--- src/rtl/axil_apb_pkg.sv ---
// axil_apb_pkg: shared FSM states, response codes and response helper for the AXI-lite to APB bridge
package axil_apb_pkg;
  typedef enum logic [2:0] {
    IDLE,
    SETUP,
    ACCESS,
    RRESP,
    BRESP
  } state_e;
  localparam logic [1:0] RESP_OKAY   = 2'b00;
  localparam logic [1:0] RESP_SLVERR = 2'b10;
  function automatic logic [1:0] resp_of(input logic err);
    return err ? RESP_SLVERR : RESP_OKAY;
  endfunction
endpackage

--- src/rtl/axil_apb_arb.sv ---
// axil_apb_arb: 2-way round-robin grant between read and write requests
//  clk, rst_n      clock, async active-low reset
//  rd_req, wr_req  eligible read / write requests
//  advance         a grant was taken this cycle; remember who was served
//  gnt_rd, gnt_wr  one-hot (or zero) grant
module axil_apb_arb (
  input  logic clk,
  input  logic rst_n,
  input  logic rd_req,
  input  logic wr_req,
  input  logic advance,
  output logic gnt_rd,
  output logic gnt_wr
);
  // Resets to "write served last" so the first conflict goes to the read.
  logic last_wr_q, last_wr_d;
  assign gnt_rd = rd_req & (~wr_req | last_wr_q);
  assign gnt_wr = wr_req & (~rd_req | ~last_wr_q);
  always_comb last_wr_d = advance ? gnt_wr : last_wr_q;
  always_ff @(posedge clk or negedge rst_n)
    if (!rst_n) last_wr_q <= 1'b1;
    else        last_wr_q <= last_wr_d;
endmodule

--- src/rtl/axil_apb_bridge.sv ---
// axil_apb_bridge: AXI-lite slave to APB4 master, one transaction at a time
//  clk, rst_n     clock, async active-low reset
//  s_axil_aw*/w*  write address/data (AW and W are accepted together)
//  s_axil_b*      write response
//  s_axil_ar*     read address
//  s_axil_r*      read data/response
//  m_apb_*        APB4 master (paddr word-aligned, pstrb zero on reads)
//  Optional: define APB_TIMEOUT_EN to build an ACCESS-phase watchdog of TIMEOUT_CYCLES
//  that aborts a hung transfer with SLVERR.
module axil_apb_bridge
  import axil_apb_pkg::*;
#(
  parameter int ADDR_WIDTH     = 32,
  parameter int DATA_WIDTH     = 32,
  parameter int STRB_WIDTH     = DATA_WIDTH / 8,
  parameter int TIMEOUT_CYCLES = 256
) (
  input  logic                  clk,
  input  logic                  rst_n,
  input  logic [ADDR_WIDTH-1:0] s_axil_awaddr,
  input  logic [2:0]            s_axil_awprot,
  input  logic                  s_axil_awvalid,
  output logic                  s_axil_awready,
  input  logic [DATA_WIDTH-1:0] s_axil_wdata,
  input  logic [STRB_WIDTH-1:0] s_axil_wstrb,
  input  logic                  s_axil_wvalid,
  output logic                  s_axil_wready,
  output logic [1:0]            s_axil_bresp,
  output logic                  s_axil_bvalid,
  input  logic                  s_axil_bready,
  input  logic [ADDR_WIDTH-1:0] s_axil_araddr,
  input  logic [2:0]            s_axil_arprot,
  input  logic                  s_axil_arvalid,
  output logic                  s_axil_arready,
  output logic [DATA_WIDTH-1:0] s_axil_rdata,
  output logic [1:0]            s_axil_rresp,
  output logic                  s_axil_rvalid,
  input  logic                  s_axil_rready,
  output logic [ADDR_WIDTH-1:0] m_apb_paddr,
  output logic [2:0]            m_apb_pprot,
  output logic                  m_apb_psel,
  output logic                  m_apb_penable,
  output logic                  m_apb_pwrite,
  output logic [DATA_WIDTH-1:0] m_apb_pwdata,
  output logic [STRB_WIDTH-1:0] m_apb_pstrb,
  input  logic [DATA_WIDTH-1:0] m_apb_prdata,
  input  logic                  m_apb_pready,
  input  logic                  m_apb_pslverr
);
  localparam logic [ADDR_WIDTH-1:0] ADDR_MASK = ~ADDR_WIDTH'(STRB_WIDTH - 1);
  state_e                state_q, state_d;
  logic [ADDR_WIDTH-1:0] paddr_q, paddr_d;
  logic [2:0]            pprot_q, pprot_d;
  logic                  pwrite_q, pwrite_d;
  logic [DATA_WIDTH-1:0] pwdata_q, pwdata_d;
  logic [STRB_WIDTH-1:0] pstrb_q, pstrb_d;
  logic [DATA_WIDTH-1:0] rdata_q, rdata_d;
  logic [1:0]            resp_q, resp_d;
  logic                  idle, gnt_rd, gnt_wr, acc_rd, acc_wr, timeout;
  assign idle = rst_n & (state_q == IDLE);
  axil_apb_arb u_arb (
    .clk     (clk),
    .rst_n   (rst_n),
    .rd_req  (s_axil_arvalid),
    .wr_req  (s_axil_awvalid & s_axil_wvalid),
    .advance (acc_rd | acc_wr),
    .gnt_rd  (gnt_rd),
    .gnt_wr  (gnt_wr)
  );
  assign acc_rd         = idle & gnt_rd;
  assign acc_wr         = idle & gnt_wr;
  assign s_axil_arready = acc_rd;
  assign s_axil_awready = acc_wr;
  assign s_axil_wready  = acc_wr;
  assign s_axil_rvalid  = state_q == RRESP;
  assign s_axil_bvalid  = state_q == BRESP;
  assign s_axil_rdata   = rdata_q;
  assign s_axil_rresp   = resp_q;
  assign s_axil_bresp   = resp_q;
  // psel/penable decode straight from state so an async reset drops them at once.
  assign m_apb_psel     = (state_q == SETUP) | (state_q == ACCESS);
  assign m_apb_penable  = state_q == ACCESS;
  assign m_apb_paddr    = paddr_q;
  assign m_apb_pprot    = pprot_q;
  assign m_apb_pwrite   = pwrite_q;
  assign m_apb_pwdata   = pwdata_q;
  assign m_apb_pstrb    = pstrb_q;
`ifdef APB_TIMEOUT_EN
  localparam int CW = $clog2(TIMEOUT_CYCLES) > 0 ? $clog2(TIMEOUT_CYCLES) : 1;
  logic [CW-1:0] cnt_q, cnt_d;
  assign timeout = (state_q == ACCESS) & (cnt_q == CW'(TIMEOUT_CYCLES - 1));
  always_comb
    cnt_d = state_q == SETUP ? '0 :
            (state_q == ACCESS && !m_apb_pready) ? cnt_q + CW'(1) : cnt_q;
  always_ff @(posedge clk or negedge rst_n)
    if (!rst_n) cnt_q <= '0;
    else        cnt_q <= cnt_d;
`else
  assign timeout = 1'b0;
`endif
  always_comb begin
    state_d  = state_q;
    paddr_d  = paddr_q;
    pprot_d  = pprot_q;
    pwrite_d = pwrite_q;
    pwdata_d = pwdata_q;
    pstrb_d  = pstrb_q;
    rdata_d  = rdata_q;
    resp_d   = resp_q;
    unique case (state_q)
      IDLE: begin
        if (acc_rd) begin
          state_d  = SETUP;
          paddr_d  = s_axil_araddr & ADDR_MASK;
          pprot_d  = s_axil_arprot;
          pwrite_d = 1'b0;
          pwdata_d = '0;
          pstrb_d  = '0;
        end else if (acc_wr) begin
          state_d  = SETUP;
          paddr_d  = s_axil_awaddr & ADDR_MASK;
          pprot_d  = s_axil_awprot;
          pwrite_d = 1'b1;
          pwdata_d = s_axil_wdata;
          pstrb_d  = s_axil_wstrb;
        end
      end
      SETUP: state_d = ACCESS;
      ACCESS: begin
        if (m_apb_pready) begin
          state_d = pwrite_q ? BRESP : RRESP;
          resp_d  = resp_of(m_apb_pslverr);
          rdata_d = pwrite_q ? '0 : m_apb_prdata;
        end else if (timeout) begin
          state_d = pwrite_q ? BRESP : RRESP;
          resp_d  = RESP_SLVERR;
          rdata_d = '0;
        end
      end
      RRESP: state_d = s_axil_rready ? IDLE : RRESP;
      BRESP: state_d = s_axil_bready ? IDLE : BRESP;
      default: state_d = IDLE;
    endcase
  end
  always_ff @(posedge clk or negedge rst_n)
    if (!rst_n) begin
      state_q  <= IDLE;
      paddr_q  <= '0;
      pprot_q  <= '0;
      pwrite_q <= 1'b0;
      pwdata_q <= '0;
      pstrb_q  <= '0;
      rdata_q  <= '0;
      resp_q   <= RESP_OKAY;
    end else begin
      state_q  <= state_d;
      paddr_q  <= paddr_d;
      pprot_q  <= pprot_d;
      pwrite_q <= pwrite_d;
      pwdata_q <= pwdata_d;
      pstrb_q  <= pstrb_d;
      rdata_q  <= rdata_d;
      resp_q   <= resp_d;
    end
endmodule

--- config.mk ---
export PLATFORM = ihp-sg13g2
export DESIGN_NAME = axil_apb_bridge
export DESIGN_NICKNAME = d
export VERILOG_FILES = /design/src/rtl/axil_apb_pkg.sv /design/src/rtl/axil_apb_arb.sv /design/src/rtl/axil_apb_bridge.sv
export SDC_FILE = /design/constraint.sdc
export NUM_CORES = 1
export LEC_CHECK = 0
export BUFFER_PORTS_ARGS = -buffer_cell sg13g2_buf_2
export CAP_MARGIN = 40
export CORE_ASPECT_RATIO = 1.5
export CORE_MARGIN = 20
export CORE_UTILIZATION = 35
export DETAILED_ROUTE_END_ITERATION = 8
export GPL_TIMING_DRIVEN = 1
export SETUP_SLACK_MARGIN = 0.2
export SYNTH_ARGS = -nofsm -noshare
export SYNTH_HDL_FRONTEND = slang
export SYNTH_SLANG_ARGS = --single-unit
--- constraint.sdc ---
create_clock -name clk -period 1.6 [get_ports clk]
set_input_delay 0.08 -clock clk [delete_from_list [all_inputs] [get_ports clk]]
set_output_delay 0.08 -clock clk [all_outputs]
set_load 0.01 [all_outputs]
==> Yosys cells after proc, flatten, opt, wreduce, memory -nomap -nowiden <==
Cells that the tools add are included.
{ "totals": {"regBits": 110, "input_bits": 147, "wordCells": 54} }
{ "op_classes": {"n_eq_ne": 6, "mux": 21, "n_bitwise": 13, "n_reduce_logical": 5} }
{ "ops": {"columns": ["cell", "n"], "rows": [
  ["$mux 32", 6],
  ["$mux 3", 7],
  ["$pmux 3 s5", 1],
  ["$mux 4", 2],
  ["$and 1x1->1", 6],
  ["$eq 3x2->1 const B", 2],
  ["$mux 2", 3],
  ["$reduce_and 2->1", 3],
  ["$or 1x1->1", 4],
  ["$eq 3x1->1 const B", 1],
  ["$eq 3x3->1 const B", 1],
  ["$logic_not 3->1", 1],
  ["$ne 3x3->1 const B", 1],
  ["$not 1->1", 3],
  ["$mux 1", 2],
  ["$ne 2x1->1 const B", 1],
  ["$reduce_bool 2->1", 1]
]} }

==> Longest topological paths before layout <==
Gate-level depths: netlist of run 1.
{ "logic_depth": {"word_depth": 7, "ltp_mapped": 8, "depth_no_buf": 4} }

==> Hierarchy <==
A second synthesis of run 1 with hierarchy kept.
{ "unflattened": {"cells_unflattened": 594, "hier_area_um2": 10146.0} }
{ "modules_own_cells": {"columns": ["module", "instances", "cells_each", "area_per_inst_um2", "seq_area_each_um2"], "rows": [
  ["axil_apb_bridge", 1, 586, 10039.0, 5192.8],
  ["axil_apb_arb", 1, 8, 107.0, 49.0]
]} }

==> Worst setup path before layout of run 1 <==
Ideal clock, no wire load.
{ "synth_path": {"path_kind": "register -> register", "start": "reg state_q[1]", "end": "reg pwdata_q[20] (netlist: m_apb_pwdata[20])", "setup_time_ns": 0.116, "arrival_time_ns": 0.843, "required_ns": 1.484, "slack_ns": 0.641, "path_stages_with_launch": 9, "path_buffers": 4, "synth_period_minus_slack_ns": 0.959, "path_cell_list": "dfrbpq_1 buf_16 nor2_2 and4_1 buf_8 buf_16 buf_16 a22oi_1 inv_1"} }
{ "synth_via": {"elab_chain_len": 5, "word_cells_on_any_way": 7, "classes_between": "mux (1); bitwise (3); reduce/logical (3)"} }
{ "synth_lines": {"columns": ["element", "line_no", "source"], "rows": [
  ["from (decl)", "axil_apb_bridge.sv:51", "state_e state_q, state_d;"],
  ["from (signal assigned)", "axil_apb_bridge.sv:156", "state_q <= state_d;"],
  ["$logic_not 3->1 *", "axil_apb_bridge.sv:60, axil_apb_bridge.sv:110", null],
  ["$and 1x1->1", "axil_apb_bridge.sv:60", "assign idle = rst_n & (state_q == IDLE);"],
  ["$and 1x1->1, on equally long branches", "axil_apb_bridge.sv:70, axil_apb_bridge.sv:71", null],
  ["$reduce_bool 2->1 (no line)", null, null],
  ["$reduce_and 2->1 (no line)", null, null],
  ["to (signal assigned)", "axil_apb_bridge.sv:160", "pwdata_q <= pwdata_d;"],
  ["to (decl)", "axil_apb_bridge.sv:55", "logic [DATA_WIDTH-1:0] pwdata_q, pwdata_d;"]
]} }
Mark *: on every way between the ends. The rest lies on a longest branch, timed or not.
A chain may end at the register's enable or synchronous reset.

==> Worst setup path after layout of run 1 <==
{ "layout_path": {"start": "reg state_q[1]", "end": "reg pwdata_q[14] (netlist: m_apb_pwdata[14])"} }
Same word-level chain as after synthesis.

==> results.py, run 1 <==
metrics = {
    "run_status": {
        "status": "finished with violations",
        "violations": "fanout limit",
    },
    "synthesis": {
        "yosys.area.top_type": "dfrbpq_1",
        "synth_warnings": 1,
        "synth_flop_cell": "dfrbpq_1",
        "synth.most_common_cell": "dfrbpq_1",
        "synthCells": 524,
        "synth_common_cells": "107 x dfrbpq_1, 102 x nand2_1, 72 x inv_1",
        "synth_area_um2": 9360,
        "synth_top_area_frac": 0.560,
        "ys_ff_latch": 107,
        "synth_area_leaders": "dfrbpq_1 56%, nand2_1 7.9%, mux2_1 6.6%, o21ai_1 6.3%, a22oi_1 4.3%",
        "avgSynthCellArea_um2": 17.9,
        "yosysSeqAreaShare": 0.560,
        "synth_cell_type_count": 26,
    },
    "final_layout": {
        "antenna_cells": 0,
        "n_fill_cell": 1482,
        "drive_gt1_frac": 0.314,
        "layout.nets": 1038,
        "area_growth_pct": 42.3,
        "final_area_um2": 13300,
    },
    "route": {
        "route.vias.total": 4757,
        "wl_um": 25000,
        "wl_metal4_um": 599,
        "first_pass_iters": 4,
        "drtIter0Drc": 271,
        "ant_nets": 0,
        "wl_metal2_um": 13300,
        "vias_per_cell": 5.32,
        "metal3_length_um": 11100,
        "routedWlPerCell_um": 28.0,
        "drc": 0,
    },
    "floorplanning": {
        "core_um2": 26100,
        "start_util": 0.358,
        "dieArea_um2": 41700,
        "num_rows": 52,
        "tap_cells": 0,
        "die_x_um": 174,
        "fp.dieH_um": 240,
        "ioPinCount": 262,
    },
    "setup_path": {
        "cp_data_required_time_ns": 1.77,
        "slowest_delay_ns": 0.29,
        "crit_cells": 6,
        "cp_cell_sequence": "nor2_2, and4_2, buf_2, buf_1, a22oi_1, inv_1",
        "worst-setup-path-type": "flop to flop",
        "crit_path_end_kind": "flop",
        "rr_endpoint": "m_apb_pwdata[14]$_DFFE_PN0P_",
        "crit_path_max_fanout": 8,
        "r2r_cells": 6,
        "crit_buf_inv": 3,
        "crit_arrival_ns": 1.49,
        "crit_slowest_cell": "and4_2",
        "rrSetupSlack_ns": 0.28,
        "worstReg2RegStart": "state_q[1]$_DFFE_PN0P_",
        "startpoint": "state_q[1]$_DFFE_PN0P_",
        "cp-start-kind": "flop",
        "worstSetupEndpoint": "m_apb_pwdata[14]$_DFFE_PN0P_",
        "cp_top_family": "simple AND/OR/NAND/NOR gates",
    },
    "pwr": {
        "power.internal_mw": 8.33,
        "clkPwrFrac": 0.205,
        "power.total_mw": 11.2,
        "ir_drop_uv": 7770,
        "powerDensity_nw_per_um2": 838,
        "swShare": 0.253,
        "p_leak_nw": 907,
        "p_seq_frac": 0.518,
        "p_sw_mw": 2.82,
        "p_comb_frac": 0.277,
    },
    "job": {
        "maxCapViolCount": 0,
    },
    "grt": {
        "antenna_found_initial": 0,
        "grt-ovfl-total": 0,
        "grt_pass1_vias": 4998,
        "grt_max_degree": 17,
        "grt_pass1_wl_um": 37900,
        "gr-usage-all-layers": 0.0819,
    },
    "timing": {
        "drv_fanout": 1,
        "finalSetupTns_ns": 0,
        "hold_viol": 0,
        "slew_headroom": 0.902,
        "skew_ns": 0.00391,
        "fmax_mhz": 760,
        "fin_crit_ns": 1.32,
        "max_slew.worst_pin.slew_ns": 0.246,
        "rsz0062_at_grt": "no",
        "fin_crit_sh": 0.822,
        "drv_slew": 0,
        "setup_violations": 0,
    },
    "clocking": {
        "root_buffer": "buf_8",
        "cts.sinks": 107,
        "cts_buffers": 17,
        "post-cts-setup-buffers": 0,
        "cts_buffer_depth": 2,
        "clkTransAtPathRegs_ns": 0.03,
        "cts_tree": "done",
        "cts_max_level": 4,
        "clk_latency_ns": 0.29,
    },
    "hold_path": {
        "hold_class": "input port to async pin",
    },
    "placement": {
        "hpwl_um": 19100,
        "port_buffers": 253,
        "place_congestion": 0.624,
        "postPlaceCellArea_um2": 11400,
    },
}
==> stage by stage <==
step                cells  hold WS (ns)  setup WS [ns]   util
floorplan             527         0.177          0.641      -
global placement      802         0.255          0.418  0.436
detailed placement    803         0.259          0.288  0.436
CTS                   894       0.00365          0.213  0.509
global route          894      0.000701          0.202  0.510
finish                894       0.00673          0.284  0.510
==> per-layer routing <==
metal / up-vias / track usage / part of all wire
Metal1: 2508 / - / -
Metal2: 2170 / 0.209 / 0.53
Metal3: 79 / 0.127 / 0.45
Metal4: 0 / 0.000761 / 0.024
Metal5: - / 0 / 0
==> logic make-up after synthesis <==
logic type	count (synthesis)	synth area share
AOI/OAI and AO/OA	108	0.113
xor gates and xnor gates	1	0.00155
buffers and inverters	118	0.125
DFF	107	0.560
muxes	34	0.0659
other	1	0.000776
and+or+nand+nor	155	0.133
==> area by class of cell <==
class                           instances  area (um2)  share of cell area
Clock buffer                           17         749              0.0563
Sequential cell                       107        5240               0.394
Tie cell                                4        29.0             0.00218
Clock inverter                          5        27.2             0.00204
Inverter                               72         392              0.0294
Multi-Input combinational cell        298        2940               0.221
Timing Repair Buffer                  391        3930               0.295
==> flip-flops by register name (all words and copies together) (netlist names) <==
signal           cells
m_apb_pstrb          4
u_arb.last_wr_q      1
m_apb_pwrite         1
state_q              3
m_apb_pwdata        32
m_apb_paddr         30
m_apb_pprot          3
s_axil_bresp         1
s_axil_rdata        32
==> worst reg2reg max path, stage by stage, from the launching register on <==
cell	delay, ns
dfrbpq_1	0.24
nor2_2	0.16
and4_2	0.29
buf_2	0.13
buf_1	0.18
a22oi_1	0.14
inv_1	0.06
==> timing repair <==
item / in CTS / in global routing
hold buffers: 69 / 0
resized for setup: 0 / 2
setup endpoints to repair: 0 / 4
hold endpoints to repair: 69 / 0
==> worst min path at each step <==
stage                                 from                           end  slack, ns
final                                rst_n        state_q[1]$_DFFE_PN0P_      0.007
after global routing                 rst_n        state_q[1]$_DFFE_PN0P_     0.0007
after CTS                            rst_n        state_q[1]$_DFFE_PN0P_      0.004
after detailed placement  m_apb_prdata[28]  s_axil_rdata[28]$_DFFE_PN0P_       0.26
after global placement    m_apb_prdata[20]  s_axil_rdata[20]$_DFFE_PN0P_       0.26
after floorplan                      rst_n   m_apb_paddr[10]$_DFFE_PN0P_       0.18
==> cells in the final DEF, fill, tap and decap left out, types with 34 or more instances in the layout <==
master,instances
dfrbpq_1,107
mux2_1,34
inv_1,77
nand2_1,101
o21ai_1,65
a22oi_1,37
nand2b_1,34
buf_1,63
dlygate4sd3_1,69
buf_2,259
==> power by group through the flow <==
stage / clock network (mW) / logic (mW) / registers [mW]
detailed placement: 0 / 2.99 / 5.79
finish: 2.29 / 3.09 / 5.78
CTS: 2.33 / 3.09 / 5.77
global route: 2.43 / 3.43 / 5.88
global placement: 0 / 2.94 / 5.78
floorplan: 0 / 1.46 / 5.97
(Power assumes the default switching activity.)
==> run 2: changes to the inputs <==
- clock period: 1.6 -> 1.2 ns (I/O delays scaled with it)
==> results.py, run 2 (same netlist as run 1, synthesis figures left out) <==
metrics = {
    "run_status": {
        "status": "finished with violations",
        "violations": "fanout limit",
    },
    "placement": {
        "dp_cells": 806,
        "port_buffers": 253,
        "pre_cts_slack_ns": 0.0932,
        "place_congestion": 0.619,
        "hpwl_um": 19000,
        "postPlaceCellArea_um2": 11500,
    },
    "timing": {
        "setup_violations": 0,
        "rsz0062_at_grt": "yes",
        "drv_slew": 0,
        "finalSetupTns_ns": 0,
        "fmax_mhz": 966,
        "whs_ns": 0.0170,
        "fin_crit_sh": 0.863,
        "skew_ns": 0.00816,
        "drv_fanout": 1,
        "worst_slack_ns": 0.165,
        "hold_viol": 0,
        "fin_crit_ns": 1.04,
        "slew_headroom": 0.902,
        "max_slew.worst_pin.slew_ns": 0.245,
    },
    "clocking": {
        "cts_tree": "done",
        "clk_latency_ns": 0.30,
        "cts_buffer_depth": 2,
        "cts_buffers": 17,
        "cts_max_level": 4,
        "cts.sinks": 107,
        "clkTransAtPathRegs_ns": 0.03,
        "root_buffer": "buf_8",
    },
    "setup_path": {
        "crit_slowest_cell": "dfrbpq_2",
        "rrSetupSlack_ns": 0.17,
        "crit_arrival_ns": 0.98,
        "worstReg2RegStart": "state_q[1]$_DFFE_PN0P_",
        "slowest_delay_ns": 0.19,
        "cp_cell_sequence": "nor2b_2, buf_2, nand2_2, buf_8, nor3_2, buf_2",
        "rr_endpoint": "s_axil_bresp[1]$_DFFE_PN0P_",
        "path_common_cell": "buf_2",
        "cp-start-kind": "flop",
        "cp_data_required_time_ns": 1.14,
        "worst-setup-path-type": "flop to output pin",
        "r2r_cells": 7,
        "crit_path_max_fanout": 3,
        "crit_path_end_kind": "output pin",
    },
    "route": {
        "route.vias.total": 5023,
        "ant_nets": 0,
        "wl_metal2_um": 14100,
        "wl_metal4_um": 720,
        "first_pass_iters": 4,
        "wl_um": 26300,
        "drc": 0,
        "vias_per_cell": 5.35,
        "drtIter0Drc": 323,
        "routedWlPerCell_um": 28.0,
        "metal3_length_um": 11400,
    },
    "job": {
        "maxCapViolCount": 0,
    },
    "grt": {
        "grt_max_degree": 17,
        "gr-usage-all-layers": 0.0836,
        "grt_pass1_wl_um": 38600,
        "grt_pass1_vias": 5103,
        "grt-ovfl-total": 0,
        "antenna_found_initial": 0,
    },
    "final_layout": {
        "area_growth_pct": 55.0,
        "drive_gt1_frac": 0.361,
        "final_common_cell": "buf_2",
        "final_area_um2": 14500,
        "antenna_cells": 0,
        "layout.nets": 1083,
        "final_cell_mix": "269 x buf_2, 103 x dfrbpq_1, 101 x nand2_1",
        "final-instance-count-excl-fill": 939,
    },
    "floorplanning": {
        "tap_cells": 0,
        "start_util": 0.358,
        "ioPinCount": 262,
        "num_rows": 52,
        "dieArea_um2": 41700,
        "fp.dieH_um": 240,
        "die_x_um": 174,
        "core_um2": 26100,
    },
    "hold_path": {
        "min_from": "s_axil_awaddr[23]",
        "min_to": "m_apb_paddr[23]$_DFFE_PN0P_",
        "hold_depth": 4,
        "hold_class": "input port to flop",
    },
    "pwr": {
        "powerDensity_nw_per_um2": 1080,
        "ir_drop_uv": 13100,
        "p_leak_nw": 872,
    },
}
==> run 2: cell type report <==
type | instances | area, um2
clock buffer | 17 | 749
clock inverter | 5 | 27.2
fill | 1362 | 11600
inverter | 72 | 392
multi-input combinational | 298 | 2950
sequential | 107 | 5250
tie | 4 | 29.0
timing repair buffer | 436 | 5110
==> run 2: worst max path at each step <==
stage	from	end	slack, ns	depth (start not counted)
finish	state_q[2]$_DFFE_PN0P_	s_axil_arready	0.16	6
global route	u_arb.last_wr_q$_DFFE_PN1P_	s_axil_awready	0.09	5
CTS	u_arb.last_wr_q$_DFFE_PN1P_	s_axil_wready	0.14	5
detailed placement	state_q[1]$_DFFE_PN0P_	s_axil_rdata[17]$_DFFE_PN0P_	0.09	5
global placement	state_q[1]$_DFFE_PN0P_	m_apb_pwdata[6]$_DFFE_PN0P_	0.09	6
floorplan	state_q[1]$_DFFE_PN0P_	m_apb_pwdata[20]$_DFFE_PN0P_	0.24	8
==> run 2: metrics by stage <==
step                power [mW]   util
CTS                       15.2  0.534
global placement          11.7  0.440
detailed placement        11.7  0.440
global route              16.4  0.555
finish                    15.6  0.555
floorplan                 9.91      -
==> run 2: timing repair <==
item,CTS,global route
hold buffers,76,0
resized for setup,47,59
endpoints found under the setup margin,97,110
pin swaps,5,30
setup buffers,19,16
endpoints found under the hold margin,75,0
==> run 2: critical path: cells and delay by family, from the launching register on <==
kind | cells | cell delay (ns)
DFF | 1 | 0.19
and+or+nand+nor | 3 | 0.20
buffers and inverters | 3 | 0.28
==> run 2: layer usage <==
| metal | part of all wire | GRT usage |
|---|---|---|
| Metal3 | 0.43 | 0.128 |
| Metal4 | 0.027 | 0.00120 |
| Metal2 | 0.54 | 0.216 |
| Metal5 | 0 | 0 |
==> run 2: where the power goes <==
part           total [mW]  switching [mW]  internal (mW)
combinational        4.87            2.32           2.55
clock                3.05            1.05           2.01
sequential           7.71           0.547           7.16
==> run 3: changes to the inputs <==
- ABC_CLOCK_PERIOD_IN_PS: default -> 1200
- CAP_MARGIN: 40 -> 30
- SETUP_SLACK_MARGIN: 0.2 -> 0.4
==> results.py, run 3 (same netlist as run 1, synthesis figures left out) <==
metrics = {
    "grt": {
        "gr-usage-all-layers": 0.0898,
        "grt_max_degree": 17,
        "grt_pass1_vias": 5414,
        "antenna_found_initial": 0,
        "grt-ovfl-total": 0,
        "grt_pass1_wl_um": 41500,
    },
    "final_layout": {
        "final_common_cell": "buf_2",
        "antenna_cells": 0,
        "layout.nets": 1126,
        "final_cell_mix": "266 x buf_2, 103 x dfrbpq_1, 93 x dlygate4sd3_1",
        "area_growth_pct": 71.8,
        "drive_gt1_frac": 0.411,
        "postLayoutCoreUtil": 0.615,
    },
    "setup_path": {
        "cp-start-kind": "flop",
        "path_common_cell": "buf_8",
        "cp_top_family": "buffers and inverters",
        "crit_arrival_ns": 1.28,
        "cp_data_required_time_ns": 1.38,
        "rr_endpoint": "m_apb_pwdata[21]$_DFFE_PN0P_",
        "crit_slowest_cell": "dfrbpq_2",
        "crit_buf_inv": 5,
        "r2r_cells": 8,
        "crit_path_max_fanout": 6,
        "crit_cells": 8,
        "worst-setup-path-type": "flop to flop",
        "crit_path_end_kind": "flop",
        "worstSetupEndpoint": "m_apb_pwdata[21]$_DFFE_PN0P_",
        "startpoint": "state_q[0]$_DFFE_PN0P_",
        "rrSetupSlack_ns": 0.1,
        "slowest_delay_ns": 0.19,
        "worstReg2RegStart": "state_q[0]$_DFFE_PN0P_",
        "cp_cell_sequence": "nor2_2, and4_1, buf_8, buf_1, buf_8, buf_8, a22oi_1, inv_1",
    },
    "floorplanning": {
        "num_rows": 52,
        "start_util": 0.358,
        "fp.dieH_um": 240,
        "tap_cells": 0,
        "dieArea_um2": 41700,
        "core_um2": 26100,
        "die_x_um": 174,
        "ioPinCount": 262,
    },
    "route": {
        "drtIter0Drc": 342,
        "drc": 0,
        "wl_um": 29600,
        "routedWlPerCell_um": 29.9,
        "route.vias.total": 5407,
        "vias_per_cell": 5.45,
        "first_pass_iters": 4,
        "ant_nets": 0,
    },
    "timing": {
        "fmax_mhz": 907,
        "worst_slack_ns": 0.0978,
        "max_slew.worst_pin.slew_ns": 0.246,
        "drv_slew": 0,
        "fin_crit_sh": 0.919,
        "skew_ns": 0.00810,
        "hold_viol": 0,
        "drv_fanout": 1,
        "setup_violations": 0,
        "rsz0062_at_grt": "yes",
        "fin_crit_ns": 1.10,
        "slew_headroom": 0.902,
        "finalSetupTns_ns": 0,
    },
    "placement": {
        "hpwl_um": 19400,
        "pre_cts_slack_ns": 0.105,
        "place_congestion": 0.620,
        "port_buffers": 253,
    },
    "pwr": {
        "p_sw_mw": 4.45,
        "p_leak_nw": 820,
        "clkPwrFrac": 0.187,
        "ir_drop_uv": 21900,
        "p_comb_frac": 0.356,
        "powerDensity_nw_per_um2": 1070,
        "power.internal_mw": 12.7,
        "p_seq_frac": 0.457,
        "swShare": 0.259,
    },
    "run_status": {
        "status": "finished with violations",
        "violations": "fanout limit",
    },
    "hold_path": {
        "hold_class": "input port to flop",
    },
    "clocking": {
        "cts_buffers": 17,
        "root_buffer": "buf_8",
        "clkTransAtPathRegs_ns": 0.03,
        "clk_latency_ns": 0.30,
        "cts.sinks": 107,
        "cts_tree": "done",
        "cts_buffer_depth": 2,
        "cts_max_level": 4,
    },
    "job": {
        "maxCapViolCount": 0,
    },
}
## run 3: cell count changes in the layout (fill, tap and decap cells not counted), moves of 3 or more
cell and delta:
dlygate4sd3_1 +17, nand2_1 -58, buf_2 -3, buf_4 -10, buf_1 +23, nand2_2 +58, buf_8 +4, buf_16 +22
## run 3: power groups by stage
stage	Combinational [mW]	Sequential, mW	Clock (mW)
detailed placement	4.15	7.81	0
finish	6.10	7.84	3.21
global placement	4.13	7.77	0
global route	6.57	7.97	3.38
floorplan	2.25	8.02	0
CTS	5.07	7.76	3.25
## run 3: layout make-up
type,count,area (um2)
Clock buffer,27,822
Timing Repair Buffer,479,6400
Clock inverter,5,27.2
Multi-Input combinational cell,298,3160
Fill cell,1219,10100
Sequential cell,107,5250
Inverter,72,392
Tie cell,4,29.0
## run 3: through the flow
stage / std cells / cell area (um2) / hold WS [ns] / total power [mW]
after floorplan: 527 / 9810 / 0.157 / 10.3
after global placement: 814 / 11700 / 0.243 / 11.9
after detailed placement: 814 / 11700 / 0.247 / 12.0
after CTS: 945 / 14900 / 0.000746 / 16.1
after global routing: 992 / 16100 / 0.0160 / 17.9
final: 992 / 16100 / 0.0225 / 17.2
## run 3: worst min-delay path by stage
stage	startpoint	endpoint	slack, ns	depth (start not counted)
after floorplan	rst_n	m_apb_paddr[10]$_DFFE_PN0P_	0.16	0
after global placement	m_apb_prdata[21]	s_axil_rdata[21]$_DFFE_PN0P_	0.24	3
after detailed placement	m_apb_prdata[25]	s_axil_rdata[25]$_DFFE_PN0P_	0.25	3
after CTS	s_axil_awaddr[16]	m_apb_paddr[16]$_DFFE_PN0P_	0.0007	4
after global routing	s_axil_araddr[29]	m_apb_paddr[29]$_DFFE_PN0P_	0.02	4
final	s_axil_awaddr[6]	m_apb_paddr[6]$_DFFE_PN0P_	0.02	4
## run 3: worst register-to-register path, stage delays in order (launching register included)
cell and delay, ns:
dfrbpq_2 0.19, nor2_2 0.11, and4_1 0.19, buf_8 0.11
buf_1 0.09, buf_8 0.09, buf_8 0.08, a22oi_1 0.09
inv_1 0.05
## run 3: metal layers
metal,wire length [um],part of all wire,global-route usage
Metal2,15700,0.53,0.227
Metal3,12900,0.44,0.142
Metal4,1010,0.034,0
Metal5,2,0.000068,0
## run 3: timing repair
| item | 4_1_cts | 5_1_grt |
|---|---|---|
| hold buffers | 77 | 16 |
| hold endpoints to repair | 76 | 11 |
| setup buffers | 22 | 31 |
| pin swaps | 14 | 38 |
| endpoints found under the setup margin | 112 | 114 |
| gates resized for setup | 97 | 67 |
